The PDK used here is ASAP7 with modified .lib files: the timing, capacitance and power values were changed, while the .lef, .gds and wire RC files are unchanged. All results below are for the modified .lib, and differ from what the original PDK gives.

<file path="src/rtl/mem_arbiter_pkg.sv">
// Shared types and constants for the PSRAM port arbiter.
package mem_arb_pkg;

    typedef enum logic [1:0] {
        IDLE    = 2'd0,
        ISSUE   = 2'd1,
        WAIT_RD = 2'd2,
        DONE    = 2'd3
    } arb_state_t;

    typedef enum logic {
        OWN_CPU  = 1'b0,
        OWN_HOST = 1'b1
    } owner_t;

    // Start of the DCJ11 I/O page; never forwarded to PSRAM.
    localparam logic [21:0] IOPAGE_BASE = 22'o17760000;

endpackage

</file>
<file path="src/rtl/mem_arbiter_if.sv">
// Command/read-return channel between the arbiter and the PSRAM controller.
interface mem_arbiter_if #(
    parameter int ADDR_W = 22,
    parameter int DATA_W = 16
);
    // Command transfers on an edge where mem_cmd_valid and mem_cmd_ready are both 1.
    // The master keeps valid high and the payload stable until that edge (only reset
    // may withdraw it). Read data comes back as a single-cycle mem_rdata_valid strobe
    // with no backpressure.
    logic              mem_cmd_valid;
    logic              mem_cmd_ready;
    logic              mem_we;
    logic [1:0]        mem_mask;
    logic [ADDR_W-2:0] mem_addr;
    logic [DATA_W-1:0] mem_wdata;
    logic [DATA_W-1:0] mem_rdata;
    logic              mem_rdata_valid;

    modport master (
        output mem_cmd_valid, mem_we, mem_mask, mem_addr, mem_wdata,
        input  mem_cmd_ready, mem_rdata, mem_rdata_valid
    );

    modport slave (
        input  mem_cmd_valid, mem_we, mem_mask, mem_addr, mem_wdata,
        output mem_cmd_ready, mem_rdata, mem_rdata_valid
    );
endinterface

</file>
<file path="src/rtl/mem_arbiter.sv">
// Two-requester arbiter (DCJ11 CPU, host loader) in front of the single PSRAM port,
// with I/O-page reject, read timeout and host anti-starvation.
module mem_arbiter
    import mem_arb_pkg::*;
#(
    parameter  int ADDR_W     = 22,
    parameter  int DATA_W     = 16,
    parameter  int STARVE_LIM = 8,
    parameter  int RD_TIMEOUT = 64,
    localparam int SC_W       = $clog2(STARVE_LIM + 1),
    localparam int TO_W       = $clog2(RD_TIMEOUT + 1)
) (
    input  logic              clk_x2,
    input  logic              rstb,

    input  logic              cpu_req,
    input  logic              cpu_we,
    input  logic              cpu_byte,
    input  logic [ADDR_W-1:0] cpu_addr,
    input  logic [DATA_W-1:0] cpu_wdata,
    output logic [DATA_W-1:0] cpu_rdata,
    output logic              cpu_ack,
    output logic              cpu_err,

    input  logic              host_req,
    input  logic              host_we,
    input  logic              host_byte,
    input  logic [ADDR_W-1:0] host_addr,
    input  logic [DATA_W-1:0] host_wdata,
    output logic [DATA_W-1:0] host_rdata,
    output logic              host_ack,
    output logic              host_err,

    mem_arbiter_if.master     mem,

    output logic              owner,
    output logic              busy,
    output arb_state_t        dbg_state,
    output logic [SC_W-1:0]   dbg_starve_cnt
);

    arb_state_t        state_q, state_d;
    owner_t            owner_q;
    logic              rearm_q;
    logic [SC_W-1:0]   starve_cnt;
    logic [TO_W-1:0]   tmo_cnt;
    logic              cmd_we;
    logic [1:0]        cmd_mask;
    logic [ADDR_W-2:0] cmd_addr;
    logic [DATA_W-1:0] cmd_wdata;
    logic [DATA_W-1:0] rsp_rdata;
    logic              rsp_err;

    logic              grant_any, grant_host;
    logic              sel_we, sel_byte, sel_reject;
    logic [ADDR_W-1:0] sel_addr;
    logic [DATA_W-1:0] sel_wdata;
    logic [1:0]        sel_mask;
    logic              tmo_hit;

    // The cycle after DONE makes no grant at all, so a requester that still holds
    // req while reacting to its ack cannot be granted a second time.
    always_comb begin
        grant_any  = (state_q == IDLE) && !rearm_q && (cpu_req || host_req);
        grant_host = host_req && (!cpu_req || starve_cnt == SC_W'(STARVE_LIM));
        sel_we     = grant_host ? host_we    : cpu_we;
        sel_byte   = grant_host ? host_byte  : cpu_byte;
        sel_addr   = grant_host ? host_addr  : cpu_addr;
        sel_wdata  = grant_host ? host_wdata : cpu_wdata;
        sel_reject = sel_addr >= ADDR_W'(IOPAGE_BASE);
        sel_mask   = 2'b11;
        if (sel_we && sel_byte) begin
            sel_mask = sel_addr[0] ? 2'b10 : 2'b01;
        end
        tmo_hit = (tmo_cnt == TO_W'(RD_TIMEOUT - 1));
    end

    always_ff @(posedge clk_x2) begin
        if (!rstb) begin
            state_q <= IDLE;
        end else begin
            state_q <= state_d;
        end
    end

    always_comb begin
        state_d = state_q;
        case (state_q)
            IDLE:    if (grant_any) state_d = sel_reject ? DONE : ISSUE;
            ISSUE:   if (mem.mem_cmd_ready) state_d = cmd_we ? DONE : WAIT_RD;
            WAIT_RD: if (mem.mem_rdata_valid || tmo_hit) state_d = DONE;
            DONE:    state_d = IDLE;
            default: state_d = IDLE;
        endcase
    end

    always_ff @(posedge clk_x2) begin
        if (!rstb) begin
            owner_q    <= OWN_CPU;
            rearm_q    <= 1'b0;
            starve_cnt <= '0;
            tmo_cnt    <= '0;
            cmd_we     <= 1'b0;
            cmd_mask   <= 2'b00;
            cmd_addr   <= '0;
            cmd_wdata  <= '0;
            rsp_rdata  <= '0;
            rsp_err    <= 1'b0;
        end else begin
            rearm_q <= (state_q == DONE);
            if (grant_any) begin
                owner_q   <= grant_host ? OWN_HOST : OWN_CPU;
                cmd_we    <= sel_we;
                cmd_mask  <= sel_mask;
                cmd_addr  <= sel_addr[ADDR_W-1:1];
                cmd_wdata <= sel_wdata;
                rsp_rdata <= '0;
                rsp_err   <= sel_reject;
                tmo_cnt   <= '0;
                if (grant_host || !host_req) begin
                    starve_cnt <= '0;
                end else if (starve_cnt != SC_W'(STARVE_LIM)) begin
                    starve_cnt <= starve_cnt + SC_W'(1);
                end
            end
            if (state_q == WAIT_RD) begin
                if (mem.mem_rdata_valid) begin
                    rsp_rdata <= mem.mem_rdata;
                    rsp_err   <= 1'b0;
                end else if (tmo_hit) begin
                    rsp_err <= 1'b1;
                end else begin
                    tmo_cnt <= tmo_cnt + TO_W'(1);
                end
            end
        end
    end

    always_comb begin
        mem.mem_cmd_valid = (state_q == ISSUE);
        mem.mem_we        = (state_q == ISSUE) && cmd_we;
        mem.mem_mask      = (state_q == ISSUE) ? cmd_mask : 2'b00;
        mem.mem_addr      = cmd_addr;
        mem.mem_wdata     = cmd_wdata;

        cpu_ack    = (state_q == DONE) && (owner_q == OWN_CPU);
        host_ack   = (state_q == DONE) && (owner_q == OWN_HOST);
        cpu_err    = cpu_ack && rsp_err;
        host_err   = host_ack && rsp_err;
        cpu_rdata  = cpu_ack ? rsp_rdata : '0;
        host_rdata = host_ack ? rsp_rdata : '0;

        owner          = owner_q;
        busy           = (state_q != IDLE);
        dbg_state      = state_q;
        dbg_starve_cnt = starve_cnt;
    end

endmodule

</file>
<file path="src/flat_wrapper.sv">
// flat-port wrapper written by rule: the top's interface ports become plain ports
module mem_arbiter_flat import mem_arb_pkg::*;
#(
    parameter  int ADDR_W     = 22,
    parameter  int DATA_W     = 16,
    parameter  int STARVE_LIM = 8,
    parameter  int RD_TIMEOUT = 64,
    localparam int SC_W       = $clog2(STARVE_LIM + 1),
    localparam int TO_W       = $clog2(RD_TIMEOUT + 1)
)
  (clk_x2, rstb, cpu_req, cpu_we, cpu_byte, cpu_addr, cpu_wdata, cpu_rdata, cpu_ack, cpu_err, host_req, host_we, host_byte, host_addr, host_wdata, host_rdata, host_ack, host_err, owner, busy, dbg_state, dbg_starve_cnt, mem_mem_cmd_valid, mem_mem_we, mem_mem_mask, mem_mem_addr, mem_mem_wdata, mem_mem_cmd_ready, mem_mem_rdata, mem_mem_rdata_valid);
  mem_arbiter_if #(.ADDR_W(ADDR_W), .DATA_W(DATA_W)) mem_i ();
  input  logic clk_x2;
  input  logic rstb;
  input  logic cpu_req;
  input  logic cpu_we;
  input  logic cpu_byte;
  input  logic [ADDR_W-1:0] cpu_addr;
  input  logic [DATA_W-1:0] cpu_wdata;
  output logic [DATA_W-1:0] cpu_rdata;
  output logic cpu_ack;
  output logic cpu_err;
  input  logic host_req;
  input  logic host_we;
  input  logic host_byte;
  input  logic [ADDR_W-1:0] host_addr;
  input  logic [DATA_W-1:0] host_wdata;
  output logic [DATA_W-1:0] host_rdata;
  output logic host_ack;
  output logic host_err;
  output logic owner;
  output logic busy;
  output arb_state_t dbg_state;
  output logic [SC_W-1:0] dbg_starve_cnt;
  output wire logic [$bits(mem_i.mem_cmd_valid)-1:0] mem_mem_cmd_valid;
  output wire logic [$bits(mem_i.mem_we)-1:0] mem_mem_we;
  output wire logic [$bits(mem_i.mem_mask)-1:0] mem_mem_mask;
  output wire logic [$bits(mem_i.mem_addr)-1:0] mem_mem_addr;
  output wire logic [$bits(mem_i.mem_wdata)-1:0] mem_mem_wdata;
  input wire logic [$bits(mem_i.mem_cmd_ready)-1:0] mem_mem_cmd_ready;
  input wire logic [$bits(mem_i.mem_rdata)-1:0] mem_mem_rdata;
  input wire logic [$bits(mem_i.mem_rdata_valid)-1:0] mem_mem_rdata_valid;
  assign mem_mem_cmd_valid = mem_i.mem_cmd_valid;
  assign mem_mem_we = mem_i.mem_we;
  assign mem_mem_mask = mem_i.mem_mask;
  assign mem_mem_addr = mem_i.mem_addr;
  assign mem_mem_wdata = mem_i.mem_wdata;
  assign mem_i.mem_cmd_ready = mem_mem_cmd_ready;
  assign mem_i.mem_rdata = mem_mem_rdata;
  assign mem_i.mem_rdata_valid = mem_mem_rdata_valid;
  mem_arbiter #(.ADDR_W(ADDR_W), .DATA_W(DATA_W), .STARVE_LIM(STARVE_LIM), .RD_TIMEOUT(RD_TIMEOUT)) u_core (.clk_x2(clk_x2), .rstb(rstb), .cpu_req(cpu_req), .cpu_we(cpu_we), .cpu_byte(cpu_byte), .cpu_addr(cpu_addr), .cpu_wdata(cpu_wdata), .cpu_rdata(cpu_rdata), .cpu_ack(cpu_ack), .cpu_err(cpu_err), .host_req(host_req), .host_we(host_we), .host_byte(host_byte), .host_addr(host_addr), .host_wdata(host_wdata), .host_rdata(host_rdata), .host_ack(host_ack), .host_err(host_err), .mem(mem_i), .owner(owner), .busy(busy), .dbg_state(dbg_state), .dbg_starve_cnt(dbg_starve_cnt));
endmodule
</file>
<file path="config.mk">
export PLATFORM = asap7
export DESIGN_NAME = mem_arbiter_flat
export DESIGN_NICKNAME = d
export VERILOG_FILES = /design/src/rtl/mem_arbiter_pkg.sv /design/src/rtl/mem_arbiter_if.sv /design/src/rtl/mem_arbiter.sv /design/src/flat_wrapper.sv
export SDC_FILE = /design/constraint.sdc
export NUM_CORES = 1
export LEC_CHECK = 0
export ABC_CLOCK_PERIOD_IN_PS = 870
export BUFFER_PORTS_ARGS = -buffer_cell BUFx2_ASAP7_75t_R
export CAP_MARGIN = 25
export CORE_MARGIN = 0.75
export CORE_UTILIZATION = 55
export CORNER = WC
export CTS_BUF_LIST = BUFx8_ASAP7_75t_R
export CTS_CLUSTER_DIAMETER = 40
export DETAILED_ROUTE_END_ITERATION = 7
export PLACE_DENSITY = 0.91
export SYNTH_ARGS = -nofsm -noshare
export SYNTH_HDL_FRONTEND = slang
export SYNTH_SLANG_ARGS = --single-unit
export WC_NLDM_LIB_FILES = /design/modified/asap7sc7p5t_AO_RVT_SS_nldm_211120.lib /design/modified/asap7sc7p5t_INVBUF_RVT_SS_nldm_220122.lib /design/modified/asap7sc7p5t_OA_RVT_SS_nldm_211120.lib /design/modified/asap7sc7p5t_SIMPLE_RVT_SS_nldm_211120.lib /design/modified/asap7sc7p5t_SEQ_RVT_SS_nldm_220123.lib
</file>
<file path="constraint.sdc">
# times in ps, capacitances in fF
create_clock -name clk_x2 -period 870 [get_ports clk_x2]
set_input_delay 87 -clock clk_x2 [delete_from_list [all_inputs] [get_ports clk_x2]]
set_output_delay 87 -clock clk_x2 [all_outputs]
set_load 1 [all_outputs]
</file>
<file path="asap7_excerpts/config.mk">
# Excerpt of asap7/config.mk
# A value set with ?= is a default, which the design's own settings replace.
export DONT_USE_CELLS          = *x1p*_ASAP7* *xp*_ASAP7*
export DONT_USE_CELLS          += SDF* ICG*
export MIN_ROUTING_LAYER       ?= M2
export MIN_CLK_ROUTING_LAYER   ?= M4
export MAX_ROUTING_LAYER       ?= M7
</file>
<file path="asap7_excerpts/tech.lef">
# Excerpt of asap7/lef/asap7_tech_1x_201209.lef
LAYER M2
  TYPE ROUTING ;
  DIRECTION HORIZONTAL ;
  WIDTH 0.018 ;
  PITCH 0.045 0.036 ;
END M2
LAYER M3
  TYPE ROUTING ;
  DIRECTION VERTICAL ;
  PITCH 0.036 ;
  WIDTH 0.018 ;
END M3
LAYER M4
  TYPE ROUTING ;
  DIRECTION HORIZONTAL ;
  PITCH 0.048 ;
  WIDTH 0.024 ;
END M4
LAYER M5
  TYPE ROUTING ;
  DIRECTION VERTICAL ;
  PITCH 0.048 ;
  WIDTH 0.024 ;
END M5
LAYER M6
  TYPE ROUTING ;
  DIRECTION HORIZONTAL ;
  PITCH 0.064 ;
  WIDTH 0.032 ;
END M6
LAYER M7
  TYPE ROUTING ;
  DIRECTION VERTICAL ;
  PITCH 0.064 ;
  WIDTH 0.032 ;
  TYPE ROUTING ;
  DIRECTION VERTICAL ;
END M7
# Excerpt of asap7/lef/asap7sc7p5t_28_R_1x_220121a.lef
SITE asap7sc7p5t
  CLASS CORE ;
  SIZE 0.054 BY 0.270 ;
END asap7sc7p5t
</file>
<file path="asap7_excerpts/setRC.tcl">
# Excerpt of asap7/setRC.tcl
# Resistance in kohm and capacitance in fF, per um of wire. Final timing uses extracted values instead.
set_layer_rc -layer M2 -resistance 4.62311E-02 -capacitance 1.84542E-01
set_layer_rc -layer M3 -resistance 3.63251E-02 -capacitance 1.53955E-01
set_layer_rc -layer M4 -resistance 2.03083E-02 -capacitance 1.89434E-01
set_layer_rc -layer M5 -resistance 1.93005E-02 -capacitance 1.71593E-01
set_layer_rc -layer M6 -resistance 1.18619E-02 -capacitance 1.76146E-01
set_layer_rc -layer M7 -resistance 1.25311E-02 -capacitance 1.47030E-01
set_wire_rc -signal -resistance 3.23151E-02 -capacitance 1.73323E-01
set_wire_rc -clock -resistance 5.13971E-02 -capacitance 1.44549E-01
</file>
<file path="asap7_excerpts/modified/cells.lib">
/* modified .lib: these are not the original PDK's values */
/* Excerpt of the modified library that the flow read. It holds, for a selection of cell families,
   the type with the most total area after synthesis of run 1. It also covers part of the worst
   setup path after layout of run 1. Delay tables are given for some arcs of that path, cut to the
   rows and columns near its slews and loads. The other tables are samples, cut to their first index
   points. All files have the units and conditions of the first. Everything else is left out. */
/* /design/modified/asap7sc7p5t_AO_RVT_SS_nldm_211120.lib (modified) */
library (asap7sc7p5t_AO_RVT_SS_nldm_211120) {
  delay_model : table_lookup;
  capacitive_load_unit (1,ff);
  leakage_power_unit : "1pW";
  time_unit : "1ps";
  voltage_unit : "1V";
  input_threshold_pct_fall : 50;
  input_threshold_pct_rise : 50;
  nom_voltage : 0.63;
  output_threshold_pct_fall : 50;
  output_threshold_pct_rise : 50;
  slew_lower_threshold_pct_fall : 10;
  slew_lower_threshold_pct_rise : 10;
  slew_upper_threshold_pct_fall : 90;
  slew_upper_threshold_pct_rise : 90;
  lu_table_template (delay_template_7x7_x1) {
    variable_1 : input_net_transition;
    variable_2 : total_output_net_capacitance;
  }
  cell (AO21x1_ASAP7_75t_R) {
    area : 0.08748;
    leakage_power () {
      value : 1404.1;
    }
    pin (Y) {
      direction : output;
      function : "(A1 * A2) + (B)";
      timing () {
        related_pin : "A1";
        timing_sense : positive_unate;
        timing_type : combinational;
        cell_rise (delay_template_7x7_x1) {
          index_1 ("5, 10, 20");
          index_2 ("0.72, 1.44, 2.88");
          values ( \
            "26.9834, 32.7253, 43.3041", \
            "28.3643, 34.1096, 44.6868", \
            "31.035, 36.7428, 47.3235" \
          );
        }
      }
    }
    pin (A1) {
      direction : input;
      capacitance : 0.499071;
    }
    pin (A2) {
      direction : input;
      capacitance : 0.512404;
    }
    pin (B) {
      direction : input;
      capacitance : 0.513267;
    }
  }
}
/* /design/modified/asap7sc7p5t_INVBUF_RVT_SS_nldm_220122.lib (modified) */
library (asap7sc7p5t_INVBUF_RVT_SS_nldm_211120) {
  lu_table_template (delay_template_7x7_x1) {
    variable_1 : input_net_transition;
    variable_2 : total_output_net_capacitance;
  }
  cell (BUFx2_ASAP7_75t_R) {
    area : 0.0729;
    leakage_power () {
      value : 1282.41;
    }
    pin (Y) {
      direction : output;
      function : "A";
      timing () {
        related_pin : "A";
        timing_sense : positive_unate;
        timing_type : combinational;
        cell_rise (delay_template_7x7_x1) {
          index_1 ("160, 320");
          index_2 ("5.76, 11.52, 23.04, 46.08");
          values ( \
            "68.1622, 84.9389, 117.763, 183.335", \
            "86.1882, 102.743, 135.596, 201.488" \
          );
        }
        cell_fall (delay_template_7x7_x1) {
          index_1 ("20, 40, 80");
          index_2 ("1.44, 2.88");
          values ( \
            "29.333, 33.4702", \
            "35.5904, 39.7345", \
            "45.4666, 49.8854" \
          );
        }
      }
    }
    pin (A) {
      direction : input;
      capacitance : 0.6078;
    }
  }
  cell (INVx1_ASAP7_75t_R) {
    area : 0.04374;
    leakage_power () {
      value : 693.015;
    }
    pin (Y) {
      direction : output;
      function : "!A";
      timing () {
        related_pin : "A";
        timing_sense : negative_unate;
        timing_type : combinational;
        cell_fall (delay_template_7x7_x1) {
          index_1 ("80, 160, 320");
          index_2 ("0.72, 1.44");
          values ( \
            "28.8273, 38.3833", \
            "39.0096, 52.2051", \
            "52.2141, 70.8049" \
          );
        }
      }
    }
    pin (A) {
      direction : input;
      capacitance : 0.694519;
    }
  }
}
/* /design/modified/asap7sc7p5t_OA_RVT_SS_nldm_211120.lib (modified) */
library (asap7sc7p5t_OA_RVT_SS_nldm_211120) {
  lu_table_template (delay_template_7x7_x1) {
    variable_1 : input_net_transition;
    variable_2 : total_output_net_capacitance;
  }
  power_lut_template (power_template_7x7_x1) {
    variable_1 : input_transition_time;
    variable_2 : total_output_net_capacitance;
  }
  cell (OA211x2_ASAP7_75t_R) {
    area : 0.11664;
    leakage_power () {
      value : 1616.2;
    }
    pin (Y) {
      direction : output;
      function : "(A1 * B * C) + (A2 * B * C)";
      timing () {
        related_pin : "A1";
        timing_sense : positive_unate;
        timing_type : combinational;
        cell_rise (delay_template_7x7_x1) {
          index_1 ("5, 10");
          index_2 ("1.44, 2.88, 5.76");
          values ( \
            "33.6722, 39.479, 49.1991", \
            "34.907, 40.6996, 50.4315" \
          );
        }
      }
      internal_power () {
        related_pin : "C";
        when : "(!A1 * A2 * B)";
        rise_power (power_template_7x7_x1) {
          index_1 ("5, 10");
          index_2 ("1.44, 2.88");
          values ( \
            "0.236495, 0.242692", \
            "0.235383, 0.241598" \
          );
        }
      }
    }
    pin (A1) {
      direction : input;
      capacitance : 0.561122;
    }
    pin (A2) {
      direction : input;
      capacitance : 0.59694;
    }
    pin (B) {
      direction : input;
      capacitance : 0.452528;
    }
    pin (C) {
      direction : input;
      capacitance : 0.465193;
    }
  }
}
/* /design/modified/asap7sc7p5t_SIMPLE_RVT_SS_nldm_211120.lib (modified) */
library (asap7sc7p5t_SIMPLE_RVT_SS_nldm_211120) {
  lu_table_template (delay_template_7x7_x1) {
    variable_1 : input_net_transition;
    variable_2 : total_output_net_capacitance;
  }
  power_lut_template (power_template_7x7_x1) {
    variable_1 : input_transition_time;
    variable_2 : total_output_net_capacitance;
  }
  cell (AND3x1_ASAP7_75t_R) {
    area : 0.08748;
    leakage_power () {
      value : 1191.16;
    }
    pin (Y) {
      direction : output;
      function : "(A * B * C)";
      timing () {
        related_pin : "A";
        timing_sense : positive_unate;
        timing_type : combinational;
        cell_rise (delay_template_7x7_x1) {
          index_1 ("5, 10, 20");
          index_2 ("0.72, 1.44, 2.88");
          values ( \
            "37.8647, 44.7529, 56.7028", \
            "39.294, 46.1415, 58.1256", \
            "42.5702, 49.4379, 61.4135" \
          );
        }
      }
      internal_power () {
        related_pin : "C";
        rise_power (power_template_7x7_x1) {
          index_1 ("5, 10");
          index_2 ("0.72, 1.44, 2.88");
          values ( \
            "0.0840018, 0.0871234, 0.090333", \
            "0.0819971, 0.0850493, 0.0882558" \
          );
        }
      }
    }
    pin (A) {
      direction : input;
      capacitance : 0.598048;
    }
    pin (B) {
      direction : input;
      capacitance : 0.557135;
    }
    pin (C) {
      direction : input;
      capacitance : 0.556274;
    }
  }
  cell (NAND2x1_ASAP7_75t_R) {
    area : 0.08748;
    leakage_power () {
      value : 1183.08;
    }
    pin (Y) {
      direction : output;
      function : "(!A) + (!B)";
      timing () {
        related_pin : "A";
        timing_sense : negative_unate;
        timing_type : combinational;
        cell_rise (delay_template_7x7_x1) {
          index_1 ("5, 10, 20");
          index_2 ("0.72, 1.44, 2.88");
          values ( \
            "12.9827, 17.0994, 25.1592", \
            "14.4088, 18.5608, 26.6541", \
            "17.4771, 21.6039, 29.6974" \
          );
        }
      }
    }
    pin (A) {
      direction : input;
      capacitance : 1.14687;
    }
    pin (B) {
      direction : input;
      capacitance : 1.14631;
    }
  }
  cell (NOR2x1_ASAP7_75t_R) {
    area : 0.08748;
    leakage_power () {
      value : 1041.45;
    }
    pin (Y) {
      direction : output;
      function : "(!A * !B)";
      timing () {
        related_pin : "A";
        timing_sense : negative_unate;
        timing_type : combinational;
        cell_rise (delay_template_7x7_x1) {
          index_1 ("5, 10");
          index_2 ("0.72, 1.44, 2.88");
          values ( \
            "11.0163, 14.6899, 21.9569", \
            "12.3057, 16.0065, 23.3033" \
          );
        }
      }
    }
    pin (A) {
      direction : input;
      capacitance : 1.13765;
    }
    pin (B) {
      direction : input;
      capacitance : 1.15634;
    }
  }
  cell (OR3x1_ASAP7_75t_R) {
    area : 0.08748;
    leakage_power () {
      value : 1514.19;
    }
    pin (Y) {
      direction : output;
      function : "(A) + (B) + (C)";
      timing () {
        related_pin : "C";
        timing_sense : positive_unate;
        timing_type : combinational;
        cell_rise (delay_template_7x7_x1) {
          index_1 ("160, 320");
          index_2 ("5.76, 11.52");
          values ( \
            "91.4451, 130.972", \
            "108.213, 147.765" \
          );
        }
      }
    }
    pin (A) {
      direction : input;
      capacitance : 0.466802;
    }
    pin (B) {
      direction : input;
      capacitance : 0.434268;
    }
    pin (C) {
      direction : input;
      capacitance : 0.43471;
    }
  }
  cell (XNOR2x2_ASAP7_75t_R) {
    area : 0.16038;
    leakage_power () {
      value : 4296.75;
    }
    pin (Y) {
      direction : output;
      function : "(A * B) + (!A * !B)";
      timing () {
        related_pin : "A";
        timing_sense : positive_unate;
        timing_type : combinational;
        when : "B";
        cell_rise (delay_template_7x7_x1) {
          index_1 ("5, 10, 20");
          index_2 ("1.44, 2.88, 5.76");
          values ( \
            "37.7043, 44.6626, 56.6854", \
            "39.2691, 46.2299, 58.2538", \
            "42.3531, 49.3011, 61.3288" \
          );
        }
      }
    }
    pin (A) {
      direction : input;
      capacitance : 0.80295;
    }
    pin (B) {
      direction : input;
      capacitance : 0.764324;
    }
  }
}
/* /design/modified/asap7sc7p5t_SEQ_RVT_SS_nldm_220123.lib (modified) */
library (asap7sc7p5t_SEQ_RVT_SS_nldm_220123) {
  lu_table_template (delay_template_7x7) {
    variable_1 : input_net_transition;
    variable_2 : total_output_net_capacitance;
  }
  power_lut_template (passive_power_template_7x1) {
    variable_1 : input_transition_time;
  }
  cell (DFFHQNx1_ASAP7_75t_R) {
    area : 0.2916;
    leakage_power () {
      value : 4470.5;
    }
    pin (QN) {
      direction : output;
      function : "IQN";
      timing () {
        related_pin : "CLK";
        timing_sense : non_unate;
        timing_type : rising_edge;
        cell_rise (delay_template_7x7) {
          index_1 ("5, 10, 20, 40");
          index_2 ("11.52, 23.04");
          values ( \
            "174.825, 262.076", \
            "176.958, 264.208", \
            "181.289, 268.543", \
            "189.312, 276.583" \
          );
        }
      }
    }
    pin (CLK) {
      direction : input;
      capacitance : 0.410907;
      internal_power () {
        when : "(!D * !QN)";
        fall_power (passive_power_template_7x1) {
          index_1 ("5, 10");
          values ( \
            "0.600232, 0.597435" \
          );
        }
      }
    }
    pin (D) {
      direction : input;
      capacitance : 0.482748;
    }
    ff (IQN,IQNN) {
      clocked_on : "CLK";
      next_state : "!D";
    }
  }
}
</file>
Results with the modified .lib:
---- The excerpt's cells in the synthesized netlist of run 1 ----
cells by type
  library cell      number  area (um^2)
  DFFHQNx1          72      20.995
  AND3x1            61      5.336
  OA211x2           42      4.899
  NAND2x1           47      4.112
  AO21x1            45      3.937
  BUFx2             53      3.864
  INVx1             67      2.931
  NOR2x1            27      2.362
  OR3x1             10      0.875
  XNOR2x2           2       0.321
  other types (22)  65      7.742
  total             491     57.372

---- Worst setup path after layout of run 1, arc by arc ----
Extracted parasitics: loads include the wires, and delays are computed at the effective capacitance, not at the whole load.
launch
  kind .................................... reg-to-output
  launch clock arrival .................... 66.3 ps
arc by arc
  library cell  timing arc  edge in and out  wire delay to the input (ps)  input transition (ps)  output load (fF)  arc delay (ps)  arrival at the output (ps)
  DFFHQNx1      CLK->QN     rise->rise       0.0                           18.7                   13.77             196.1           262.4
  OR3x1         C->Y        rise->rise       2.0                           255.6                  11.32             138.5           402.9
  BUFx2         A->Y        rise->rise       2.0                           186.8                  11.77             88.2            493.0
  INVx1         A->Y        rise->fall       1.0                           84.5                   0.65              28.4            522.4
  BUFx2         A->Y        fall->fall       0.0                           30.0                   1.12              31.5            554.0
end of the path
  arrival ................................. 554.1 ps
  required time ........................... 783.0 ps
  slack ................................... 228.9 ps

Results with the modified .lib:
==> impl_metrics.tcl, run 1 <==
set metrics [dict create \
    fin_crit_ps 641.1 \
    pin_count 187 \
    cts_resized 0 \
    worstSetupPathType "flop to output pin" \
    numCtsBuffers 9 \
    place_congestion 0.5556 \
    status "completed" \
    cts_root_buf "BUFx8" \
    fin_skew_ps 3.377 \
    wl_um 1302 \
    avgRoutedWirePerCell_um 1.818 \
    synth_area_per_cell_um2 0.1168 \
    min_from "mem_mem_rdata[14]" \
    end_kind "output pin" \
    slew_viol_final 0 \
    rows 37 \
    dieHeight_um 11.71 \
    ir_worst_vdd_mv 1.828 \
    fin_tns_setup_ps 0 \
    clock-sinks 72 \
    worstMarginPinSlew_ps 257.4 \
    chipWidth_um 11.71 \
    floorplan.initialDensity 0.5627 \
    clk_pin_slew_ps 19 \
    yosysTopAreaCell "DFFHQNx1" \
    core_um2 102.0 \
    drc 0 \
    synth_top_area_share 0.3659 \
    gr-total-overflow 0 \
    tritoncts "done" \
    dr.pass1.iters 4 \
    max_cap_viol_count 0 \
    ys_ff_latch 72 \
    min_path_type "input pin to flop" \
    synth_nets 593 \
    yosys_warnings 1 \
    track_usage 0.1147 \
    diodes 0 \
    nets 740 \
    yosysSeqAreaShare 0.3659 \
    synthTopCellsByArea "DFFHQNx1, AND3x1, OA211x2" \
    powerDensity_nw_per_um2 4227 \
    grt_pass1_vias 4860 \
    rsz0062_at_grt "false" \
    dr_total_vias 4890 \
    first_iter_violations 147 \
    drtAntennaViolNets 0 \
    hold_slack_ps 47.92 \
    area_growth_syn_to_layout_pct 24.27 \
    clock_latency_ps 66 \
    worstPathMaxFanout 19 \
    layout_common_cells "BUFx2, INVx1, DFFHQNx1" \
    dieArea_um2 137.2 \
    cp.arrival_ps 554 \
    syn_inst 491 \
    slew_headroom 0.1956 \
    power.leakage_nw 812.0 \
    fmax_mhz 1560 \
    rr_startpoint "u_core.dbg_starve_cnt[0]$_SDFFE_PN0P_" \
    clockBufferDepth 2 \
    grt_max_degree 74 \
    finalSetupViolCount 0 \
    post-cts-setup-buffers 0 \
    power_w 0.0003013 \
    dp_hpwl_um 990.3 \
    drive_gt1_frac 0.4221 \
    fin_crit_sh 0.7369 \
    io_buffers 186 \
    final_common_cell "BUFx2" \
    crit_start "u_core.owner$_SDFFE_PN0P_" \
    yosysUniqueCellTypes 32 \
    crit_required_ps 783 \
    viasPerCell 6.830 \
    grt_pass1_wl_um 2053 \
    hold_violations 0 \
    startpoint_type "flop" \
    htree_levels 3 \
    cts_hold_buf 0 \
    syn-cell-area_um2 57.37 \
]
final cells by class:
class | instances | area, um2
clock buffers | 9 | 1.575
clock inverters | 6 | 0.2624
fillers | 529 | 30.66
inverters | 70 | 3.135
multi-input cells | 294 | 29.20
flip-flops and latches | 72 | 21.00
well taps | 74 | 2.158
repair buffers | 191 | 13.97
synthesized netlist by cell type (all sizes together):
cell type and instances:
AO21 45, AOI21 2, XNOR2 2, NOR3 3, OA211 42, OR5 1
NAND3 1, AO32 17, OAI21 1, AOI221 2, OR4 2, OA21 7
BUF 55, AND2 8, AND5 3, DFFHQN 72, AND3 63, OR3 11
NOR2 27, OA31 3, AND4 4, OR2 1, AO31 1, NAND2 48
INV 70
routing by layer:
layer / global-route usage / routed length [um]
M7: 0 / 0
M2: 0.2259 / 433
M3: 0.2319 / 625
M5: 0.05857 / 94
M6: 0 / 0
M4: 0.04588 / 148
sequential cells by signal, indices dropped and copies added, names as in the netlist:
name / flops
u_core.mem.mem_addr: 21
u_core.cmd_we: 1
u_core.rsp_err: 1
u_core.tmo_cnt: 7
u_core.dbg_state: 2
u_core.owner: 1
u_core.dbg_starve_cnt: 4
u_core.rsp_rdata: 16
u_core.rearm_q: 1
u_core.cmd_mask: 2
u_core.mem.mem_wdata: 16
critical path: stages (launching register included):
cell	delay, ps
DFFHQNx1	196
OR3x1	139
BUFx2	88
INVx1	28
BUFx2	32
cells by family (layout without fill, tap and decap cells):
family	after synthesis	count (layout)	synth area share
AND/OR/NAND/NOR	172	172	0.2737
buffers and inverters	125	276	0.1250
AO/OA/AOI/OAI	120	120	0.2297
flip-flops	72	72	0.3659
XOR/XNOR	2	2	0.005591
worst paths after layout:
kind                                                         end  slack, ps  cells after the start
worst max-delay path                                    host_ack        229                      4
worst min-delay path             u_core.rsp_rdata[14]$_SDFF_PN0_         48                      2
worst max register to register  u_core.dbg_state[1]$_SDFFE_PN0P_        325                      6
worst min register to register   u_core.cmd_mask[1]$_SDFFE_PN0P_        115                      1
power breakdown:
group          internal, W  switching (W)
registers         0.000134      0.0000149
clock network    0.0000251      0.0000250
logic            0.0000546      0.0000465
metrics by stage:
| step | setup WS, ps | utilization | cell area [um2] | cells |
|---|---|---|---|---|
| CTS | 226.9 | 0.6993 | 71.30 | 716 |
| global placement | 273.1 | 0.6813 | 69.46 | 701 |
| floorplan | 410.2 | - | 57.37 | 491 |
| detailed placement | 263.3 | 0.6813 | 69.46 | 701 |
| global route | 207.1 | 0.6993 | 71.30 | 716 |
| finish | 228.9 | 0.6993 | 71.30 | 716 |
Power figures use the tool's default switching activity.
==> run 2, diff against run 1 <==
--- a/config.mk
+++ b/config.mk
@@ -5,16 +5,16 @@
 export SDC_FILE = /design/constraint.sdc
 export NUM_CORES = 1
 export LEC_CHECK = 0
-export ABC_CLOCK_PERIOD_IN_PS = 870
+export ABC_CLOCK_PERIOD_IN_PS = 590
 export BUFFER_PORTS_ARGS = -buffer_cell BUFx2_ASAP7_75t_R
 export CAP_MARGIN = 25
 export CORE_MARGIN = 0.75
-export CORE_UTILIZATION = 55
+export CORE_UTILIZATION = 51
 export CORNER = WC
 export CTS_BUF_LIST = BUFx8_ASAP7_75t_R
 export CTS_CLUSTER_DIAMETER = 40
 export DETAILED_ROUTE_END_ITERATION = 7
-export PLACE_DENSITY = 0.91
+export PLACE_DENSITY = 0.86
 export SYNTH_ARGS = -nofsm -noshare
 export SYNTH_HDL_FRONTEND = slang
 export SYNTH_SLANG_ARGS = --single-unit
==> constraint.sdc (replaced) <==
# times in ps, capacitances in fF
create_clock -name clk_x2 -period 590 [get_ports clk_x2]
set_input_delay 59 -clock clk_x2 [delete_from_list [all_inputs] [get_ports clk_x2]]
set_output_delay 59 -clock clk_x2 [all_outputs]
set_load 1 [all_outputs]
Results with the modified .lib:
==> run 2 against run 1 <==
Net effect:
- worst setup slack got worse by 180 ps
- core utilization shrank 5.4 points
- flip-flop and latch count stayed put
- combinational power is 50% higher
- via count grew 0.43%
- sequential share of layout area down 0.24 points
- die area rose by 6.8%
- largest power group unchanged
- highest routed layer unchanged
==> impl_metrics.tcl, run 2 (synthesis gave the netlist of run 1 again) <==
set metrics [dict create \
    gr-usage-m3 0.2280 \
    max_cap_viol_count 0 \
    hold_slack_ps 20.53 \
    worstRegToRegCells 3 \
    power.leakage_nw 817.7 \
    grt_pass1_vias 5043 \
    timing.rr.end "u_core.mem.mem_wdata[0]$_SDFFE_PN0P_" \
    cpPeakStageDelay_ps 179 \
    grt_pass1_wl_um 2152 \
    powerDensity_nw_per_um2 6194 \
    layout_common_cells "BUFx2, INVx1, DFFHQNx1" \
    finalSetupViolCount 0 \
    grt_max_degree 48 \
    clk_pin_slew_ps 20 \
    fin_tns_setup_ps 0 \
    dieArea_um2 146.6 \
    stdcell_area_um2 71.89 \
    min_path_type "input pin to flop" \
    final_common_cell "BUFx2" \
    hold_violations 0 \
    place_congestion 0.5886 \
    rsz0062_at_grt "false" \
    crit_required_ps 531 \
    slew_headroom 0.3352 \
    pin_count 187 \
    status "completed" \
    crit_start "u_core.dbg_state[1]$_SDFFE_PN0P_" \
    rows 39 \
    fin_skew_ps 3.847 \
    core_um2 111.5 \
    fin_crit_ps 537.3 \
    wl_m2_um 448 \
    avgRoutedWirePerCell_um 1.830 \
    dr.pass1.iters 4 \
    grt_busiest_layer "M3" \
    drtAntennaViolNets 0 \
    m4RoutedLength_um 141 \
    drc 0 \
    worstPathMaxFanout 19 \
    worstMarginPinSlew_ps 212.7 \
    cp-endpoint "cpu_ack" \
    diodes 0 \
    floorplan.initialDensity 0.5148 \
    cts_resized 0 \
    dp_hpwl_um 1038 \
    dieHeight_um 12.11 \
    crit_chain "NOR2x1, NAND2x1, INVx1, BUFx2" \
    post-cts-setup-buffers 0 \
    chipWidth_um 12.11 \
    fin_crit_sh 0.9106 \
    nFillCells 625 \
    grt.m2_usage 0.2157 \
    ir_worst_vdd_mv 3.221 \
    slew_viol_final 0 \
    worstSetupPathType "flop to output pin" \
    placed_area_um2 70.06 \
    first_iter_violations 90 \
    drive_gt1_frac 0.4266 \
    clock_latency_ps 67 \
    fmax_mhz 1861 \
    cts_hold_buf 0 \
    area_growth_syn_to_layout_pct 25.31 \
    viasPerCell 6.774 \
    htree_levels 3 \
    use_m4 0.03596 \
    slowest_stage "DFFHQNx1" \
    dr_wl_m3_um 647 \
    wl_um 1327 \
    gr-total-overflow 0 \
    numCtsBuffers 9 \
    startpoint_type "flop" \
    nets 745 \
    finish.utilization 0.6451 \
    dr_total_vias 4911 \
    track_usage 0.1095 \
    cts_root_buf "BUFx8" \
    io_buffers 186 \
    clock-sinks 72 \
    cp.arrival_ps 478 \
    whs_path_depth 2 \
    end_kind "output pin" \
    rr_startpoint "u_core.dbg_state[1]$_SDFFE_PN0P_" \
    r2r_slack_ps 91 \
    tritoncts "done" \
    largest_reg_flops 21 \
    clockBufferDepth 2 \
]
## run 2: cell count changes in the layout (fill, tap and decap cells not counted)
| cell | change |
|---|---|
| BUFx6f | +2 |
| BUFx5 | -1 |
| BUFx2 | +3 |
| BUFx3 | +1 |
## run 2: layout make-up
cell class,instances,area (um2),share of cell area
Multi-Input combinational cell,294,29.20,0.4062
Tap cell,78,2.274,0.03164
Timing Repair Buffer,196,14.45,0.2010
Clock inverter,6,0.2624,0.003650
Clock buffer,9,1.575,0.02190
Inverter,70,3.135,0.04360
Sequential cell,72,21.00,0.2920
## run 2: worst max-delay path: cells and delay by family, from the launching register on
| family | cells | cell delay [ps] |
|---|---|---|
| simple gates | 2 | 171 |
| buf+inv | 2 | 57 |
| flops | 1 | 179 |
## run 2: routing by layer
layer | part of all wire | vias to the layer above
M7 | 0 | -
M6 | 0 | 0
M5 | 0.067 | 0
M4 | 0.11 | 121
M3 | 0.49 | 374
M2 | 0.34 | 2456
M1 | - | 1960
## run 2: how the worst min path moves through the flow
stage	from	to	slack [ps]
finish	mem_mem_rdata[13]	u_core.rsp_rdata[13]$_SDFF_PN0_	21
global route	mem_mem_rdata[14]	u_core.rsp_rdata[14]$_SDFF_PN0_	18
CTS	mem_mem_rdata[13]	u_core.rsp_rdata[13]$_SDFF_PN0_	19
detailed placement	mem_mem_rdata[13]	u_core.rsp_rdata[13]$_SDFF_PN0_	94
global placement	mem_mem_rdata[9]	u_core.rsp_rdata[9]$_SDFF_PN0_	93
floorplan	cpu_addr[0]	u_core.cmd_mask[1]$_SDFFE_PN0P_	80
## run 2: power breakdown
group | switching (W) | internal (W)
Clock | 0.0000367 | 0.0000370
Combinational | 0.0000722 | 0.0000807
Sequential | 0.0000198 | 0.000198
## run 2: per-stage QoR
stage	cells	power (W)	worst slack (ps)
2_1_floorplan	491	0.0003409	130.2
3_3_place_gp	710	0.0003729	102.4
3_5_place_dp	710	0.0003755	92.91
4_1_cts	725	0.0004461	55.43
5_1_grt	725	0.0004586	33.98
6_report	725	0.0004453	52.74
==> run 3, diff against run 2 <==
--- a/config.mk
+++ b/config.mk
@@ -14,7 +14,7 @@
 export CTS_BUF_LIST = BUFx8_ASAP7_75t_R
 export CTS_CLUSTER_DIAMETER = 40
 export DETAILED_ROUTE_END_ITERATION = 7
-export PLACE_DENSITY = 0.86
+export PLACE_DENSITY = 0.81
 export SYNTH_ARGS = -nofsm -noshare
 export SYNTH_HDL_FRONTEND = slang
 export SYNTH_SLANG_ARGS = --single-unit
Results with the modified .lib:
==> run 3 against run 2 <==
Net effect:
- flip-flop and latch count is the same
- clock skew shrank 0.39 ps
- core utilization grew 0.052 points
- largest power group unchanged
- critical endpoint unchanged
==> impl_metrics.tcl, run 3 (synthesis gave the netlist of run 1 again) <==
set metrics [dict create \
    numCtsBuffers 9 \
    powerDensity_nw_per_um2 6190 \
    io_buffers 186 \
    cp.arrival_ps 470 \
    slew_headroom 0.3544 \
    largest_reg_flops 21 \
    track_usage 0.1062 \
    clock_latency_ps 67 \
    layout_common_cells "BUFx2, DFFHQNx1, INVx1" \
    grt_max_degree 49 \
    wl_m2_um 427 \
    drtAntennaViolNets 0 \
    fmax_mhz 1889 \
    dr.pass1.iters 4 \
    rows 39 \
    dieArea_um2 146.6 \
    place_congestion 0.5512 \
    place_ws_ps 98.39 \
    post-cts-setup-buffers 0 \
    tritoncts "done" \
    gr-total-overflow 0 \
    timing.rr.end "u_core.dbg_state[1]$_SDFFE_PN0P_" \
    dr_total_vias 4861 \
    crit_start "u_core.dbg_state[1]$_SDFFE_PN0P_" \
    clock-sinks 72 \
    hold_violations 0 \
    fin_skew_ps 3.457 \
    dieHeight_um 12.11 \
    fin_crit_ps 529.3 \
    drc 0 \
    status "completed" \
    core_um2 111.5 \
    nets 746 \
    final_common_cell "BUFx2" \
    first_iter_violations 103 \
    m4RoutedLength_um 147 \
    worstSetupPathType "flop to output pin" \
    diodes 0 \
    min_path_type "input pin to flop" \
    chipWidth_um 12.11 \
    grt_pass1_wl_um 2070 \
    r2r_slack_ps 96 \
    rsz0062_at_grt "false" \
    routed.top_layer "M5" \
    fin_crit_sh 0.8971 \
    ir_worst_vdd_mv 3.364 \
    dp_hpwl_um 998.6 \
    startpoint_type "flop" \
    slew_viol_final 0 \
    clockBufferDepth 2 \
    worstMarginPinSlew_ps 206.6 \
    power.leakage_nw 817.7 \
    rr_startpoint "u_core.dbg_starve_cnt[0]$_SDFFE_PN0P_" \
    cts_resized 0 \
    cts_root_buf "BUFx8" \
    cp-endpoint "cpu_ack" \
    clk_pin_slew_ps 20 \
    max_cap_viol_count 0 \
    floorplan.initialDensity 0.5148 \
    htree_levels 3 \
    viasPerCell 6.686 \
    end_kind "output pin" \
    worstPathMaxFanout 19 \
    finalSetupViolCount 0 \
    grt_pass1_vias 4886 \
    fin_ws_ps 60.70 \
    cts_hold_buf 0 \
    wl_um 1281 \
    dr_wl_m3_um 598 \
    avgRoutedWirePerCell_um 1.762 \
    drive_gt1_frac 0.4314 \
    fin_tns_setup_ps 0 \
    worstRegToRegCells 6 \
    crit_required_ps 531 \
    pin_count 187 \
    area_growth_syn_to_layout_pct 25.41 \
]
==> run 3: cell count changes in the layout (fill, tap and decap cells not counted) <==
| cell | change |
|---|---|
| INVx2 | +3 |
| BUFx2 | +2 |
| BUFx6f | -2 |
| INVx1 | -2 |
| BUFx5 | +1 |
==> run 3: critical path, stage by stage (launching register included) <==
cell and delay, ps:
DFFHQNx1 176, NOR2x1 119, NAND2x1 50, INVx1 24, BUFx2 30
==> run 3: metrics by stage <==
| step | hold WS [ps] | cell area, um2 | std cells | util | power, W |
|---|---|---|---|---|---|
| 6_report | 18.86 | 71.95 | 727 | 0.6456 | 0.0004454 |
| 5_1_grt | 16.44 | 71.95 | 727 | 0.6456 | 0.0004590 |
| 4_1_cts | 17.67 | 71.95 | 727 | 0.6456 | 0.0004471 |
| 3_5_place_dp | 93.73 | 70.03 | 711 | 0.6283 | 0.0003735 |
| 3_3_place_gp | 93.00 | 70.03 | 711 | 0.6283 | 0.0003720 |
| 2_1_floorplan | 79.71 | 57.37 | 491 | - | 0.0003409 |
==> run 3: final cells by class <==
type / count / area (um2)
fillers: 616 / 39.50
multi-input cells: 294 / 29.20
flip-flops and latches: 72 / 21.00
repair buffers: 197 / 14.42
inverters: 70 / 3.135
well taps: 78 / 2.274
clock buffers: 9 / 1.575
clock inverters: 7 / 0.3499
==> run 3: per-layer routing <==
| metal | up-vias | track usage |
|---|---|---|
| M7 | - | 0 |
| M6 | 0 | 0 |
| M5 | 0 | 0.06359 |
| M4 | 120 | 0.04839 |
| M3 | 357 | 0.2075 |
| M2 | 2421 | 0.2044 |
| M1 | 1963 | - |
==> run 3: report_power, final <==
group	leakage (nW)	switching, W	internal, W
Combinational	517	0.0000702	0.0000798
Sequential	277	0.0000200	0.000198
Clock	23.7	0.0000388	0.0000378
Total	818	0.000129	0.000316
==> run 3: how the worst min path moves through the flow <==
stage | startpoint | cells past startpoint | end | slack (ps)
2_1_floorplan | cpu_addr[0] | 2 | u_core.cmd_mask[1]$_SDFFE_PN0P_ | 80
3_3_place_gp | mem_mem_rdata[14] | 2 | u_core.rsp_rdata[14]$_SDFF_PN0_ | 93
3_5_place_dp | mem_mem_rdata[13] | 2 | u_core.rsp_rdata[13]$_SDFF_PN0_ | 94
6_report | mem_mem_rdata[14] | 2 | u_core.rsp_rdata[14]$_SDFF_PN0_ | 19
5_1_grt | mem_mem_rdata[15] | 2 | u_core.rsp_rdata[15]$_SDFF_PN0_ | 16
4_1_cts | mem_mem_rdata[13] | 2 | u_core.rsp_rdata[13]$_SDFF_PN0_ | 18
